File: src/rtl/riscv_fetch_pkg.sv
// Shared types and constants for the instruction fetch front end.
// Contents: NOP encoding, instruction size in bytes, and the {pc, instr}
// prefetch entry type.
package riscv_fetch_pkg;

    localparam logic [31:0] NOP_INSTR   = 32'h0000_0013;
    localparam logic [31:0] INSTR_BYTES = 32'd4;

    typedef struct packed {
        logic [31:0] pc;
        logic [31:0] instr;
    } fetch_entry_t;

endpackage

File: src/rtl/fetch_fifo.sv
// Prefetch FIFO of fetch_entry_t with synchronous flush.
// Ports: clk/rst; push/push_data write, pop advances head, flush empties;
//        head is the oldest entry, count/empty/full report occupancy.
// The caller must not push while full (unless popping) or pop while empty.
module fetch_fifo
    import riscv_fetch_pkg::*;
#(
    parameter int DEPTH = 4
) (
    input  logic                   clk,
    input  logic                   rst,
    input  logic                   push,
    input  fetch_entry_t           push_data,
    input  logic                   pop,
    input  logic                   flush,
    output fetch_entry_t           head,
    output logic [$clog2(DEPTH):0] count,
    output logic                   empty,
    output logic                   full
);

    localparam int AW = $clog2(DEPTH);

    fetch_entry_t mem [DEPTH];
    // Extra MSB distinguishes full from empty when the index bits match.
    logic [AW:0]  wr_ptr;
    logic [AW:0]  rd_ptr;

    assign count = wr_ptr - rd_ptr;
    assign empty = (wr_ptr == rd_ptr);
    assign full  = (wr_ptr[AW] != rd_ptr[AW]) && (wr_ptr[AW-1:0] == rd_ptr[AW-1:0]);
    assign head  = mem[rd_ptr[AW-1:0]];

    always_ff @(posedge clk or posedge rst) begin
        if (rst) begin
            wr_ptr <= '0;
            rd_ptr <= '0;
        end else if (flush) begin
            wr_ptr <= '0;
            rd_ptr <= '0;
        end else begin
            if (push) wr_ptr <= wr_ptr + 1'b1;
            if (pop)  rd_ptr <= rd_ptr + 1'b1;
        end
    end

    // Storage needs no reset: entries are only observed once written.
    always_ff @(posedge clk) begin
        if (push && !flush) mem[wr_ptr[AW-1:0]] <= push_data;
    end

endmodule

File: src/rtl/if_fetch_unit.sv
// Instruction fetch front end: issues word requests to imem, buffers the
// in-order responses in a prefetch FIFO and presents the head to decode.
// Ports: clk/rst (async, active-high); imem_req_* valid/ready request channel;
//        imem_rsp_* in-order response; redirect_valid/redirect_pc flush and
//        re-steer; id_stall holds the head; fetch_valid/fetch_pc/fetch_instr.
// Macro FETCH_PERF_EN adds saturating perf_stall_cycles/perf_dropped/perf_redirects.
module if_fetch_unit
    import riscv_fetch_pkg::*;
#(
    parameter logic [31:0] RESET_PC        = 32'h0000_0000,
    parameter int          FIFO_DEPTH      = 4,
    parameter int          MAX_OUTSTANDING = 2
) (
    input  logic        clk,
    input  logic        rst,
    output logic        imem_req_valid,
    input  logic        imem_req_ready,
    output logic [31:0] imem_req_addr,
    input  logic        imem_rsp_valid,
    input  logic [31:0] imem_rsp_data,
    input  logic        redirect_valid,
    input  logic [31:0] redirect_pc,
    input  logic        id_stall,
    output logic        fetch_valid,
    output logic [31:0] fetch_pc,
    output logic [31:0] fetch_instr
`ifdef FETCH_PERF_EN
    ,
    output logic [31:0] perf_stall_cycles,
    output logic [31:0] perf_dropped,
    output logic [31:0] perf_redirects
`endif
);

    localparam int OW = $clog2(MAX_OUTSTANDING + 1);
    localparam int CW = $clog2(FIFO_DEPTH) + 1;

    logic [31:0]   pc;
    logic [31:0]   rsp_pc;
    logic [OW-1:0] outstanding;
    logic [OW-1:0] drop_cnt;

    logic [CW-1:0] fifo_count;
    logic          fifo_empty;
    logic          fifo_full;
    fetch_entry_t  head;
    fetch_entry_t  push_entry;

    logic req_fire;
    logic rsp_fire;
    logic dropping;
    logic push;
    logic pop;

    // Credits cover both buffered and in-flight words, so every accepted
    // request already owns a FIFO slot when its response returns.
    assign imem_req_valid = !rst && !redirect_valid
                          && (32'(fifo_count) + 32'(outstanding) < FIFO_DEPTH)
                          && (32'(outstanding) < MAX_OUTSTANDING);
    assign imem_req_addr  = pc;

    assign req_fire = imem_req_valid && imem_req_ready;
    // A response with nothing outstanding is a protocol error; ignore it.
    assign rsp_fire = imem_rsp_valid && (outstanding != '0);
    // Responses arriving in a redirect cycle belong to the old stream.
    assign dropping = rsp_fire && (redirect_valid || (drop_cnt != '0));

    assign fetch_valid = !fifo_empty && !redirect_valid;
    assign pop         = fetch_valid && !id_stall;
    assign push        = rsp_fire && !dropping && (!fifo_full || pop);
    assign push_entry  = '{pc: rsp_pc, instr: imem_rsp_data};

    assign fetch_pc    = fetch_valid ? head.pc    : 32'h0;
    assign fetch_instr = fetch_valid ? head.instr : NOP_INSTR;

    fetch_fifo #(
        .DEPTH (FIFO_DEPTH)
    ) u_fifo (
        .clk       (clk),
        .rst       (rst),
        .push      (push),
        .push_data (push_entry),
        .pop       (pop),
        .flush     (redirect_valid),
        .head      (head),
        .count     (fifo_count),
        .empty     (fifo_empty),
        .full      (fifo_full)
    );

    always_ff @(posedge clk or posedge rst) begin
        if (rst) begin
            pc          <= RESET_PC;
            rsp_pc      <= RESET_PC;
            outstanding <= '0;
            drop_cnt    <= '0;
        end else begin
            outstanding <= outstanding + OW'(req_fire) - OW'(rsp_fire);
            if (redirect_valid) begin
                pc       <= redirect_pc;
                rsp_pc   <= redirect_pc;
                // Everything still in flight after this cycle is stale.
                drop_cnt <= outstanding - OW'(rsp_fire);
            end else begin
                if (req_fire) pc <= pc + INSTR_BYTES;
                if (push)     rsp_pc <= rsp_pc + INSTR_BYTES;
                if (rsp_fire && (drop_cnt != '0)) drop_cnt <= drop_cnt - 1'b1;
            end
        end
    end

`ifdef FETCH_PERF_EN
    always_ff @(posedge clk or posedge rst) begin
        if (rst) begin
            perf_stall_cycles <= '0;
            perf_dropped      <= '0;
            perf_redirects    <= '0;
        end else begin
            if (fetch_valid && id_stall && (perf_stall_cycles != '1))
                perf_stall_cycles <= perf_stall_cycles + 32'd1;
            if (dropping && (perf_dropped != '1))
                perf_dropped <= perf_dropped + 32'd1;
            if (redirect_valid && (perf_redirects != '1))
                perf_redirects <= perf_redirects + 32'd1;
        end
    end
`endif

endmodule
File: config.mk
export PLATFORM = ihp-sg13g2
export DESIGN_NAME = if_fetch_unit
export DESIGN_NICKNAME = d
export VERILOG_FILES = /design/src/rtl/riscv_fetch_pkg.sv /design/src/rtl/fetch_fifo.sv /design/src/rtl/if_fetch_unit.sv
export SDC_FILE = /design/constraint.sdc
export NUM_CORES = 1
export LEC_CHECK = 0
export BUFFER_PORTS_ARGS = -buffer_cell sg13g2_buf_2
export CAP_MARGIN = 5
export CORE_UTILIZATION = 45
export DETAILED_ROUTE_END_ITERATION = 8
export PLACE_DENSITY = 0.67
export SLEW_MARGIN = 5
export SYNTH_ARGS = -nofsm -noshare
export SYNTH_HDL_FRONTEND = slang
export SYNTH_HIERARCHICAL = 1
export SYNTH_SLANG_ARGS = --single-unit
File: constraint.sdc
create_clock -name clk -period 3.5 [get_ports clk]
set_clock_uncertainty 0.15 [all_clocks]
set_input_delay 1.05 -clock clk [delete_from_list [all_inputs] [get_ports clk]]
set_output_delay 1.05 -clock clk [all_outputs]
set_load 0.02 [all_outputs]
---- After elaboration in Yosys (flattened, before gate mapping) ----
Memories as Yosys holds them, arrays and structs flattened.
Cells that the tools add are included.
W data, S select, Z words.
operators by class
  add/sub/neg operators ................... 10
  $mul .................................... 0
  divide/modulo/power cells ............... 0
  $lt $le $gt $ge ......................... 2
  equal/unequal tests ..................... 3
  shift-type cells ........................ 0
  multiplexer cells ....................... 14
  bitwise logic cells ..................... 0
  reduce and logical (&&, ||, !) cells .... 27
operators with widths
  cell                     count
  $mux W32                 6
  $add A32 B3 Y32 const B  2
  $logic_and A1 B1 Y1      13
  $mux W3                  4
  $reduce_bool A2 Y1       6
  $add A3 B1 Y3 const B    2
  $logic_not A1 Y1         6
  $add A3 B2 Y4            1
  $lt A4 B3 Y1 const B     1
  $mux W2                  2
  $sub A2 B1 Y2            2
  $eq A3 B3 Y1             1
  $sub A3 B3 Y3            1
  $add A2 B1 Y2            1
  $eq A2 B2 Y1             1
  $logic_or A1 B1 Y1       2
  $lt A2 B2 Y1 const B     1
  $mux W1                  2
  $sub A2 B1 Y2 const B    1
  $ne A1 B1 Y1             1
storage, ports and cells
  register bits ........................... 74
  bits in latches ......................... 0
  bits in writable memories ............... 256
  memory bits (read-only) ................. 0
  output and inout port bits .............. 98
  memories ................................ 1
memory list
  name        depth  width  rd ports  clocked after memory_dff  wr ports  line              RTL
  u_fifo.mem  4      64     1         0                         1         fetch_fifo.sv:24  fetch_entry_t mem [DEPTH];

---- Depth between registers and ports, before layout ----
Gate-level depths: netlist (run 1).
  depth after elaboration ................. 9
  depth in mapped cells ................... 15
  mapped depth without buffers ............ 9

---- By module ----
Netlist (run 1), hierarchy kept.
by module, submodules not included
  module         times used  cells each  area an instance (um^2)
  fetch_fifo     1           672         21,758.2
  if_fetch_unit  1           515         7,850.7

---- Worst setup path before layout (run 1) ----
Ideal clock, no wire load.
  kind .................................... input port to output port
  from .................................... input port redirect_valid
  to ...................................... output port fetch_instr[10]
  arrival time ............................ 1.655 ns
  data required time ...................... 2.300 ns
  path slack .............................. 0.645 ns
  stages on the path ...................... 5
  path buffers ............................ 3
  path through ............................ buf_4 > nor2_1 > buf_1 > buf_1 > and2_1
between the ends
  longest elaborated chain between the ends .. 3
RTL lines
  what                 line                 RTL
  start: declaration   if_fetch_unit.sv:21  input logic redirect_valid,
  $logic_not A1 Y1     if_fetch_unit.sv:68  assign fetch_valid = !fifo_empty && !redirect_valid;
  $logic_and A1 B1 Y1  if_fetch_unit.sv:68
  $mux W32             if_fetch_unit.sv:74  assign fetch_instr = fetch_valid ? head.instr : NOP_INSTR;
  end: declaration     if_fetch_unit.sv:26  output logic [31:0] fetch_instr
Every way passes these cells.

---- Worst setup path after layout (run 1) ----
  from .................................... input port redirect_valid
  to ...................................... output port fetch_instr[28]
The elaborated chain is that of the path after synthesis.

==> impl_results.html, run 1 <==
<table>
<tr><th>Metric</th><th>Value</th></tr>
<tr><th colspan="2">Place</th></tr>
<tr><td>Dpl hpwl</td><td>between 40000 and 50000 um</td></tr>
<tr><td>Setup WS pre-CTS</td><td>between 0.2 and 0.3 ns</td></tr>
<tr><td>Number of port buffers</td><td>167</td></tr>
<tr><td>Weighted congestion at the end of routability-driven global placement</td><td>around 0.56</td></tr>
<tr><th colspan="2">Pwr</th></tr>
<tr><td>Worst-case vdd ir drop</td><td>roughly 0.0035 V</td></tr>
<tr><td>Switching part of the total</td><td>16.7%</td></tr>
<tr><td>Switching power</td><td>roughly 1700 uW</td></tr>
<tr><td>Power Total</td><td>10200 uW</td></tr>
<tr><td>Share of power burned in registers</td><td>58.1%</td></tr>
<tr><td>Relative contribution of the clock network to total power</td><td>32.2%</td></tr>
<tr><td>Lkg Pwr</td><td>2.12 uW</td></tr>
<tr><td>Power per Cell Area</td><td>295 nW/um2</td></tr>
<tr><td>Internal portion of total power</td><td>8490 uW</td></tr>
<tr><td>Combinational group share of total power</td><td>9.7%</td></tr>
<tr><th colspan="2">Clock tree</th></tr>
<tr><td>Cts-stage hold buffer count</td><td>0</td></tr>
<tr><td>Count of instances resized after the clock tree is built</td><td>0</td></tr>
<tr><td>Sink Count</td><td>328</td></tr>
<tr><td>Clock latency of the later-clocked register in the worst-skew pair</td><td>~0.33 ns</td></tr>
<tr><td>Number of CTS-inserted buffers</td><td>50</td></tr>
<tr><td>Register clock-pin slew on the reported worst setup and hold paths</td><td>approximately 0.030 ns</td></tr>
<tr><td>CTS tree</td><td>done</td></tr>
<tr><td>Clk buf depth</td><td>3</td></tr>
<tr><td>Post-CTS Repair Setup Buffers</td><td>0</td></tr>
<tr><td>H-tree depth</td><td>3</td></tr>
<tr><td>CTS Root Buffer Type</td><td>sg13g2_buf_8</td></tr>
<tr><th colspan="2">Global route</th></tr>
<tr><td>Wire length of the first global-routing pass</td><td>82000 um</td></tr>
<tr><td>Overall Global Routing Usage</td><td>8.20%</td></tr>
<tr><td>Pin count of the biggest net entering global routing</td><td>9</td></tr>
<tr><td>Via count of the first global-routing pass</td><td>around 11000</td></tr>
<tr><td>Sum of overflow across all layers after global routing</td><td>0</td></tr>
<tr><td>Antenna violations before repair</td><td>0</td></tr>
<tr><th colspan="2">STA</th></tr>
<tr><td>Number of max-fanout violations in the final report</td><td>0</td></tr>
<tr><td>Setup violations, final</td><td>0</td></tr>
<tr><td>Total negative setup slack</td><td>0 ns</td></tr>
<tr><td>Final Hold Fails</td><td>0</td></tr>
<tr><td>FMAX</td><td>0.312 GHz</td></tr>
<tr><td>Tcrit/Tclk final</td><td>91.5%</td></tr>
<tr><td>Actual slew at the worst max-slew pin</td><td>0.561 ns</td></tr>
<tr><td>Minimum period implied by the final worst setup slack</td><td>3.20 ns</td></tr>
<tr><td>Hold Slack</td><td>0.165 ns</td></tr>
<tr><td>Number of pins with negative max-slew slack in the final report</td><td>0</td></tr>
<tr><td>Worst slew margin</td><td>between 70% and 80%</td></tr>
<tr><td>Worst setup margin</td><td>0.299 ns</td></tr>
<tr><td>RSZ-0062 raised after global routing</td><td>false</td></tr>
<tr><th colspan="2">Floorplan</th></tr>
<tr><td>Number of primary I/O pins</td><td>168</td></tr>
<tr><td>X dimension of the die</td><td>292 um</td></tr>
<tr><td>Number of tap cells inserted</td><td>0</td></tr>
<tr><td>Die outline area</td><td>85000 um2</td></tr>
<tr><td>Total number of placement rows</td><td>67</td></tr>
<tr><td>Initial core utilization</td><td>45.7%</td></tr>
<tr><td>Vertical extent of the die</td><td>292 um</td></tr>
<tr><td>Floorplan Core Area</td><td>64800 um2</td></tr>
<tr><th colspan="2">Cells and area</th></tr>
<tr><td>Most used cells in the layout excluding fill and tap cells</td><td>328 x sg13g2_dfrbpq_1, 282 x sg13g2_mux2_1, 256 x sg13g2_tiehi</td></tr>
<tr><td>Filler cell count in the final layout</td><td>3352</td></tr>
<tr><td>Fraction of final layout cells sized beyond drive strength 1</td><td>roughly 15%</td></tr>
<tr><td>Most frequent standard cell in the layout excluding fill and tap cells</td><td>sg13g2_dfrbpq_1</td></tr>
<tr><td>Area added between synthesis and finish</td><td>16.8%</td></tr>
<tr><td>Ant. Diodes</td><td>0</td></tr>
<tr><td>Number of nets in the finished design</td><td>1772</td></tr>
<tr><th colspan="2">Detailed routing</th></tr>
<tr><td>DR iter-0 viols</td><td>578</td></tr>
<tr><td>Total number of vias</td><td>10272</td></tr>
<tr><td>Post-detailed-route count of antenna-violating nets</td><td>0</td></tr>
<tr><td>Remaining DRCs</td><td>0</td></tr>
<tr><td>Average vias per placed instance</td><td>6.02</td></tr>
<tr><td>Mean routed wirelength per cell</td><td>31.4 um</td></tr>
<tr><td>First-pass DRT Iterations</td><td>5</td></tr>
<tr><td>Final wirelength</td><td>53500 um</td></tr>
<tr><th colspan="2">Worst setup path</th></tr>
<tr><td>Critical setup path kind</td><td>primary input to primary output</td></tr>
<tr><td>Data required time at the worst endpoint</td><td>2.30 ns</td></tr>
<tr><td>Endpoint arrival time on the critical path</td><td>2.00 ns</td></tr>
<tr><td>Element type at the critical path end</td><td>primary output</td></tr>
<tr><td>CP Max Fanout</td><td>8</td></tr>
<tr><td>Crit Reg-Reg Startpoint</td><td>u_fifo/wr_ptr[1]</td></tr>
<tr><td>Capturing point of the worst reg2reg path</td><td>u_fifo/mem[0][1]</td></tr>
<tr><td>Worst setup SP type</td><td>primary input</td></tr>
<tr><td>Reg2reg setup slack</td><td>about 0.96 ns</td></tr>
<tr><td>Logic depth of the worst register-to-register path</td><td>11</td></tr>
<tr><th colspan="2">Yosys</th></tr>
<tr><td>Share of Yosys cell area claimed by the top area cell type</td><td>54.3%</td></tr>
<tr><td>Number of flip-flops and latches in the synthesized netlist</td><td>328</td></tr>
<tr><td>Synthesized netlist cell count</td><td>1187</td></tr>
<tr><td>Average cell area after synthesis</td><td>24.9 um2</td></tr>
<tr><td>Ranking of synthesized cells by area</td><td>sg13g2_dfrbpq_1 54%, sg13g2_mux2_1 17%, sg13g2_mux4_1 8.2%, sg13g2_buf_16 3.7%, sg13g2_and2_1 2.3%</td></tr>
<tr><td>Number of distinct standard cells referenced by the synthesized netlist</td><td>37</td></tr>
<tr><td>Post-synth top area cell</td><td>sg13g2_dfrbpq_1</td></tr>
<tr><td>Area of the mapped netlist</td><td>between 20000 and 30000 um2</td></tr>
<tr><td>Sequential share of the synthesized area</td><td>54.3%</td></tr>
<tr><td>Number of warnings printed during yosys synthesis</td><td>4</td></tr>
<tr><th colspan="2">Hold path</th></tr>
<tr><td>Worst Hold Path EP</td><td>u_fifo/mem[1][19]</td></tr>
<tr><td>Start point of the worst hold path</td><td>u_fifo/mem[1][19]</td></tr>
<tr><td>Worst hold path depth</td><td>1</td></tr>
<tr><td>Hold Crit Class</td><td>flop to flop</td></tr>
<tr><th colspan="2">Job</th></tr>
<tr><td>Max-cap violations</td><td>0</td></tr>
<tr><th colspan="2">Run status</th></tr>
<tr><td>Result of the run</td><td>complete, no violations</td></tr>
</table>
==> logic make-up after synthesis <==
group	after synthesis	synth area share, %
buffers and inverters	109	6.35
XOR/XNOR	47	2.30
flip-flops	328	54.3
AO/OA/AOI/OAI	57	1.83
AND/OR/NAND/NOR	299	9.70
other	1	0.0245
multiplexers	346	25.5
==> critical path, stage by stage <==
cell and delay (ns):
sg13g2_buf_2 0.11, sg13g2_nor2_1 0.13, sg13g2_buf_1 0.25, sg13g2_buf_1 0.23, sg13g2_and2_1 0.13, sg13g2_buf_2 0.10
==> flip-flops by register name, summed over array words and instances (netlist names) <==
name           cells
u_fifo/mem       256
imem_req_addr     31
rsp_pc            31
u_fifo/rd_ptr      3
u_fifo/wr_ptr      3
drop_cnt           2
outstanding        2
==> Yosys cell counts (all sizes together) <==
master	n
xnor2	39
a21oi	9
nor4	12
nor2	21
a22oi	6
nand2b	14
or3	2
nand3	48
tiehi	1
or2	3
buf	89
mux4	64
inv	20
xor2	8
a21o	1
and4	5
and3	8
o21ai	39
dfrbpq	328
a221oi	2
nor2b	11
mux2	282
and2	76
nand2	43
or4	8
nand3b	5
nand4	33
nor3	10
==> worst max-delay path by stage <==
stage	cells past startpoint	slack (ns)	start	to
after detailed placement	6	0.26	redirect_valid	fetch_instr[28]
after global routing	6	0.16	redirect_valid	fetch_instr[15]
after CTS	6	0.26	redirect_valid	fetch_instr[28]
after floorplan	5	0.65	redirect_valid	fetch_instr[10]
final	6	0.30	redirect_valid	fetch_instr[28]
after global placement	6	0.32	redirect_valid	fetch_instr[21]
==> power by group through the flow <==
stage | clock [uW] | sequential (uW) | combinational (uW)
after global routing | 3450 | 5970 | 1070
after detailed placement | 0 | 5970 | 987
after global placement | 0 | 5950 | 985
after CTS | 3320 | 5930 | 995
final | 3290 | 5920 | 984
after floorplan | 0 | 5910 | 746
==> final cells by class <==
cell class / instances / area [um2] / area share (%)
clock buffers: 57 / 2390 / 6.91
inverters: 20 / 109 / 0.315
multi-input cells: 749 / 11700 / 33.7
flip-flops and latches: 328 / 16100 / 46.5
tie cells: 256 / 1860 / 5.37
repair buffers: 297 / 2500 / 7.23
==> per-layer routing <==
metal	GRT usage (%)	vias up	routed length (um)	share of wire, %
Metal5	0	-	4	0.0075
Metal4	0.0101	2	649	1.2
Metal3	13.8	146	25000	47
Metal2	19.5	4710	27900	52
Metal1	-	5414	-	-
==> metrics by stage <==
step | cell area [um2] | instances | util (%)
3_5_place_dp | 32200 | 1650 | 49.7
2_1_floorplan | 31500 | 1442 | -
5_1_grt | 34600 | 1707 | 53.4
6_report | 34600 | 1707 | 53.4
4_1_cts | 34600 | 1707 | 53.4
3_3_place_gp | 32200 | 1650 | 49.7
Power figures use the tool's default switching activity.
==> inputs of run 2 (changes only) <==
- ABC_AREA: default -> 0
- clock period: 3.5 -> 3.8 ns (I/O delays scaled with it)
==> run 2 against run 1 <==
  * Register-to-register slack gained 0.21 ns
  * Die area is the same
  * Cell count shrank 0.35%
  * Cell area shrank 0.10%
  * Sequential share of layout area is essentially flat
  * Combinational power shrank 5.7%
  * Sequential power shrank 7.9%
  * Global-route usage grew 0.12 points
  * Total power shrank 7.7%
  * Worst setup slack gained 0.087 ns
  * Utilization shrank 0.056 points
  * Count of clock-buffer cells in the layout is the same
  * Largest cell class unchanged
  * Highest routed layer unchanged
==> impl_results.html, run 2 (synthesis gave the netlist of run 1 again) <==
<table>
<tr><th>Metric</th><th>Value</th></tr>
<tr><th colspan="2">Detailed routing</th></tr>
<tr><td>Post-detailed-route count of antenna-violating nets</td><td>0 (unchanged)</td></tr>
<tr><td>DR iter-0 viols</td><td>484 (-16%)</td></tr>
<tr><td>Total length of routed Metal4 wires</td><td>772 um (+19%)</td></tr>
<tr><td>Total number of vias</td><td>10217 (-0.54%)</td></tr>
<tr><td>Remaining DRCs</td><td>0 (unchanged)</td></tr>
<tr><td>Average vias per placed instance</td><td>6.01 (-0.18%)</td></tr>
<tr><td>Metal3 wirelength from detailed routing</td><td>24900 um (-0.16%)</td></tr>
<tr><td>Mean routed wirelength per cell</td><td>31.9 um (+1.7%)</td></tr>
<tr><td>Final wirelength</td><td>54300 um (+1.3%)</td></tr>
<tr><td>First-pass DRT Iterations</td><td>5 (unchanged)</td></tr>
<tr><td>WL Metal2</td><td>28500 um (+2.3%)</td></tr>
<tr><th colspan="2">Clock tree</th></tr>
<tr><td>CTS tree</td><td>done</td></tr>
<tr><td>Count of instances resized after the clock tree is built</td><td>0 (unchanged)</td></tr>
<tr><td>Cts-stage hold buffer count</td><td>0 (unchanged)</td></tr>
<tr><td>Post-CTS Repair Setup Buffers</td><td>0 (unchanged)</td></tr>
<tr><td>Sink Count</td><td>328 (unchanged)</td></tr>
<tr><td>H-tree depth</td><td>3 (unchanged)</td></tr>
<tr><td>Number of CTS-inserted buffers</td><td>50 (unchanged)</td></tr>
<tr><td>Register clock-pin slew on the reported worst setup and hold paths</td><td>0.03 ns (about the same)</td></tr>
<tr><td>CTS Root Buffer Type</td><td>sg13g2_buf_8</td></tr>
<tr><td>Clk buf depth</td><td>3 (unchanged)</td></tr>
<tr><td>Clock latency of the later-clocked register in the worst-skew pair</td><td>0.32 ns (about the same)</td></tr>
<tr><th colspan="2">Cells and area</th></tr>
<tr><td>Filler cell count in the final layout</td><td>3424 (+2.1%)</td></tr>
<tr><td>Number of nets in the finished design</td><td>1766 (-0.34%)</td></tr>
<tr><td>Number of flip-flops under the largest register name</td><td>256 (unchanged)</td></tr>
<tr><td>Most used cells in the layout excluding fill and tap cells</td><td>328 x sg13g2_dfrbpq_1, 282 x sg13g2_mux2_1, 256 x sg13g2_tiehi</td></tr>
<tr><td>Ant. Diodes</td><td>0 (unchanged)</td></tr>
<tr><td>Fraction of final layout cells sized beyond drive strength 1</td><td>14.8% (-0.065 points)</td></tr>
<tr><td>Most frequent standard cell in the layout excluding fill and tap cells</td><td>sg13g2_dfrbpq_1</td></tr>
<tr><td>Finished Cell Area</td><td>34500 um2 (-0.10%)</td></tr>
<tr><td>Area added between synthesis and finish</td><td>16.7%</td></tr>
<tr><th colspan="2">Floorplan</th></tr>
<tr><td>Die outline area</td><td>85000 um2 (unchanged)</td></tr>
<tr><td>Initial core utilization</td><td>45.7% (unchanged)</td></tr>
<tr><td>Total number of placement rows</td><td>67 (unchanged)</td></tr>
<tr><td>Floorplan Core Area</td><td>64800 um2 (unchanged)</td></tr>
<tr><td>Number of tap cells inserted</td><td>0 (unchanged)</td></tr>
<tr><td>X dimension of the die</td><td>292 um (unchanged)</td></tr>
<tr><td>Vertical extent of the die</td><td>292 um (unchanged)</td></tr>
<tr><td>Number of primary I/O pins</td><td>168 (unchanged)</td></tr>
<tr><th colspan="2">STA</th></tr>
<tr><td>FMAX</td><td>between 0.2 and 0.3 GHz</td></tr>
<tr><td>Worst slew margin</td><td>76.3% (-1.3 points)</td></tr>
<tr><td>Setup violations, final</td><td>0 (unchanged)</td></tr>
<tr><td>Minimum period implied by the final worst setup slack</td><td>3.41 ns</td></tr>
<tr><td>Actual slew at the worst max-slew pin</td><td>0.594 ns (+0.0336 ns)</td></tr>
<tr><td>Tcrit/Tclk final</td><td>89.8%</td></tr>
<tr><td>Number of pins with negative max-slew slack in the final report</td><td>0 (unchanged)</td></tr>
<tr><td>Final Hold Fails</td><td>0 (unchanged)</td></tr>
<tr><td>Total negative setup slack</td><td>0 ns (unchanged)</td></tr>
<tr><td>Number of max-fanout violations in the final report</td><td>0 (unchanged)</td></tr>
<tr><td>RSZ-0062 raised after global routing</td><td>false</td></tr>
<tr><th colspan="2">Worst setup path</th></tr>
<tr><td>Capturing point of the worst reg2reg path</td><td>u_fifo/mem[3][14]</td></tr>
<tr><td>Reg2reg setup slack</td><td>1.17 ns (+0.21 ns)</td></tr>
<tr><td>Data required time at the worst endpoint</td><td>2.51 ns (+0.21 ns)</td></tr>
<tr><td>Worst setup SP type</td><td>primary input</td></tr>
<tr><td>Endpoint arrival time on the critical path</td><td>2.12 ns (+0.12 ns)</td></tr>
<tr><td>Critical setup path kind</td><td>primary input to primary output</td></tr>
<tr><td>Element type at the critical path end</td><td>primary output</td></tr>
<tr><td>Logic depth of the worst register-to-register path</td><td>11 (unchanged)</td></tr>
<tr><td>Crit Reg-Reg Startpoint</td><td>u_fifo/rd_ptr[0]</td></tr>
<tr><td>CP Max Fanout</td><td>8 (unchanged)</td></tr>
<tr><th colspan="2">Hold path</th></tr>
<tr><td>Worst hold path depth</td><td>2 (+1)</td></tr>
<tr><td>Hold Crit Class</td><td>flop to flop</td></tr>
<tr><td>Start point of the worst hold path</td><td>drop_cnt[1]</td></tr>
<tr><td>Worst Hold Path EP</td><td>drop_cnt[1]</td></tr>
<tr><th colspan="2">Pwr</th></tr>
<tr><td>Power per Cell Area</td><td>272 nW/um2 (-7.6%)</td></tr>
<tr><td>Lkg Pwr</td><td>2.11 uW (-0.56%)</td></tr>
<tr><td>Worst-case vdd ir drop</td><td>0.00263 V (-25%)</td></tr>
<tr><th colspan="2">Place</th></tr>
<tr><td>Dpl hpwl</td><td>41600 um (+0.83%)</td></tr>
<tr><td>Weighted congestion at the end of routability-driven global placement</td><td>0.554 (-1.1%)</td></tr>
<tr><td>Number of port buffers</td><td>167 (unchanged)</td></tr>
<tr><td>Dpl cell area</td><td>32200 um2 (-0.11%)</td></tr>
<tr><th colspan="2">Global route</th></tr>
<tr><td>GRT Metal3 Usage</td><td>13.9% (+0.040 points)</td></tr>
<tr><td>Global routing's busiest layer</td><td>Metal2</td></tr>
<tr><td>Global-route Metal2 utilization</td><td>19.9% (+0.49 points)</td></tr>
<tr><td>Metal4 Usage GRT</td><td>0% (-0.010 points)</td></tr>
<tr><td>Wire length of the first global-routing pass</td><td>83000 um (+1.3%)</td></tr>
<tr><td>Via count of the first global-routing pass</td><td>11251 (-0.18%)</td></tr>
<tr><td>Antenna violations before repair</td><td>0 (unchanged)</td></tr>
<tr><td>Sum of overflow across all layers after global routing</td><td>0 (unchanged)</td></tr>
<tr><td>Overall Global Routing Usage</td><td>8.32% (+0.12 points)</td></tr>
<tr><td>Pin count of the biggest net entering global routing</td><td>9 (unchanged)</td></tr>
<tr><th colspan="2">Run status</th></tr>
<tr><td>Result of the run</td><td>complete, no violations</td></tr>
<tr><th colspan="2">Job</th></tr>
<tr><td>Max-cap violations</td><td>0 (unchanged)</td></tr>
</table>
[run 2: changes by cell type in the layout (fill, tap and decap cells not counted), sizes merged]
cell,before,now
buf,354,348
[run 2: area by class of cell]
class                           count  area, um2  area share, %
Timing Repair Buffer              291       2460           7.13
Multi-Input combinational cell    749      11700           33.7
Sequential cell                   328      16100           46.5
Tie cell                          256       1860           5.38
Clock buffer                       57       2390           6.92
Inverter                           20        109          0.315
[run 2: per-stage QoR]
stage	cells	setup WS (ns)	util (%)	hold slack [ns]	power [uW]
2_1_floorplan	1442	0.765	-	0.130	6130
6_report	1701	0.386	53.3	0.164	9410
3_5_place_dp	1644	0.343	49.6	0.151	6420
5_1_grt	1701	0.244	53.3	0.174	9680
3_3_place_gp	1644	0.415	49.6	0.144	6400
4_1_cts	1701	0.342	53.3	0.160	9450
[run 2: how the worst max path moves through the flow]
stage                              start         endpoint  cells after the start
after floorplan           redirect_valid  fetch_instr[10]                      5
after global placement    redirect_valid     fetch_pc[21]                      6
after detailed placement  redirect_valid     fetch_pc[21]                      6
after CTS                 redirect_valid     fetch_pc[21]                      6
after global routing      redirect_valid     fetch_pc[17]                      6
final                     redirect_valid     fetch_pc[21]                      6
[run 2: where the power goes]
part / switching (uW) / total (uW) / internal (uW)
Combinational: 369 / 928 / 558
Clock: 1030 / 3030 / 2000
Sequential: 192 / 5450 / 5260
[run 2: worst max-delay path: stages]
cell	delay (ns)
sg13g2_buf_2	0.09
sg13g2_nor2_1	0.23
sg13g2_buf_2	0.24
sg13g2_buf_1	0.19
sg13g2_and2_1	0.13
sg13g2_buf_2	0.10
[run 2: per-layer routing]
metal | vias to the layer above | part of all wire [%]
Metal1 | 5398 | -
Metal3 | 136 | 46
Metal5 | - | 0.0074
Metal2 | 4680 | 53
Metal4 | 3 | 1.4
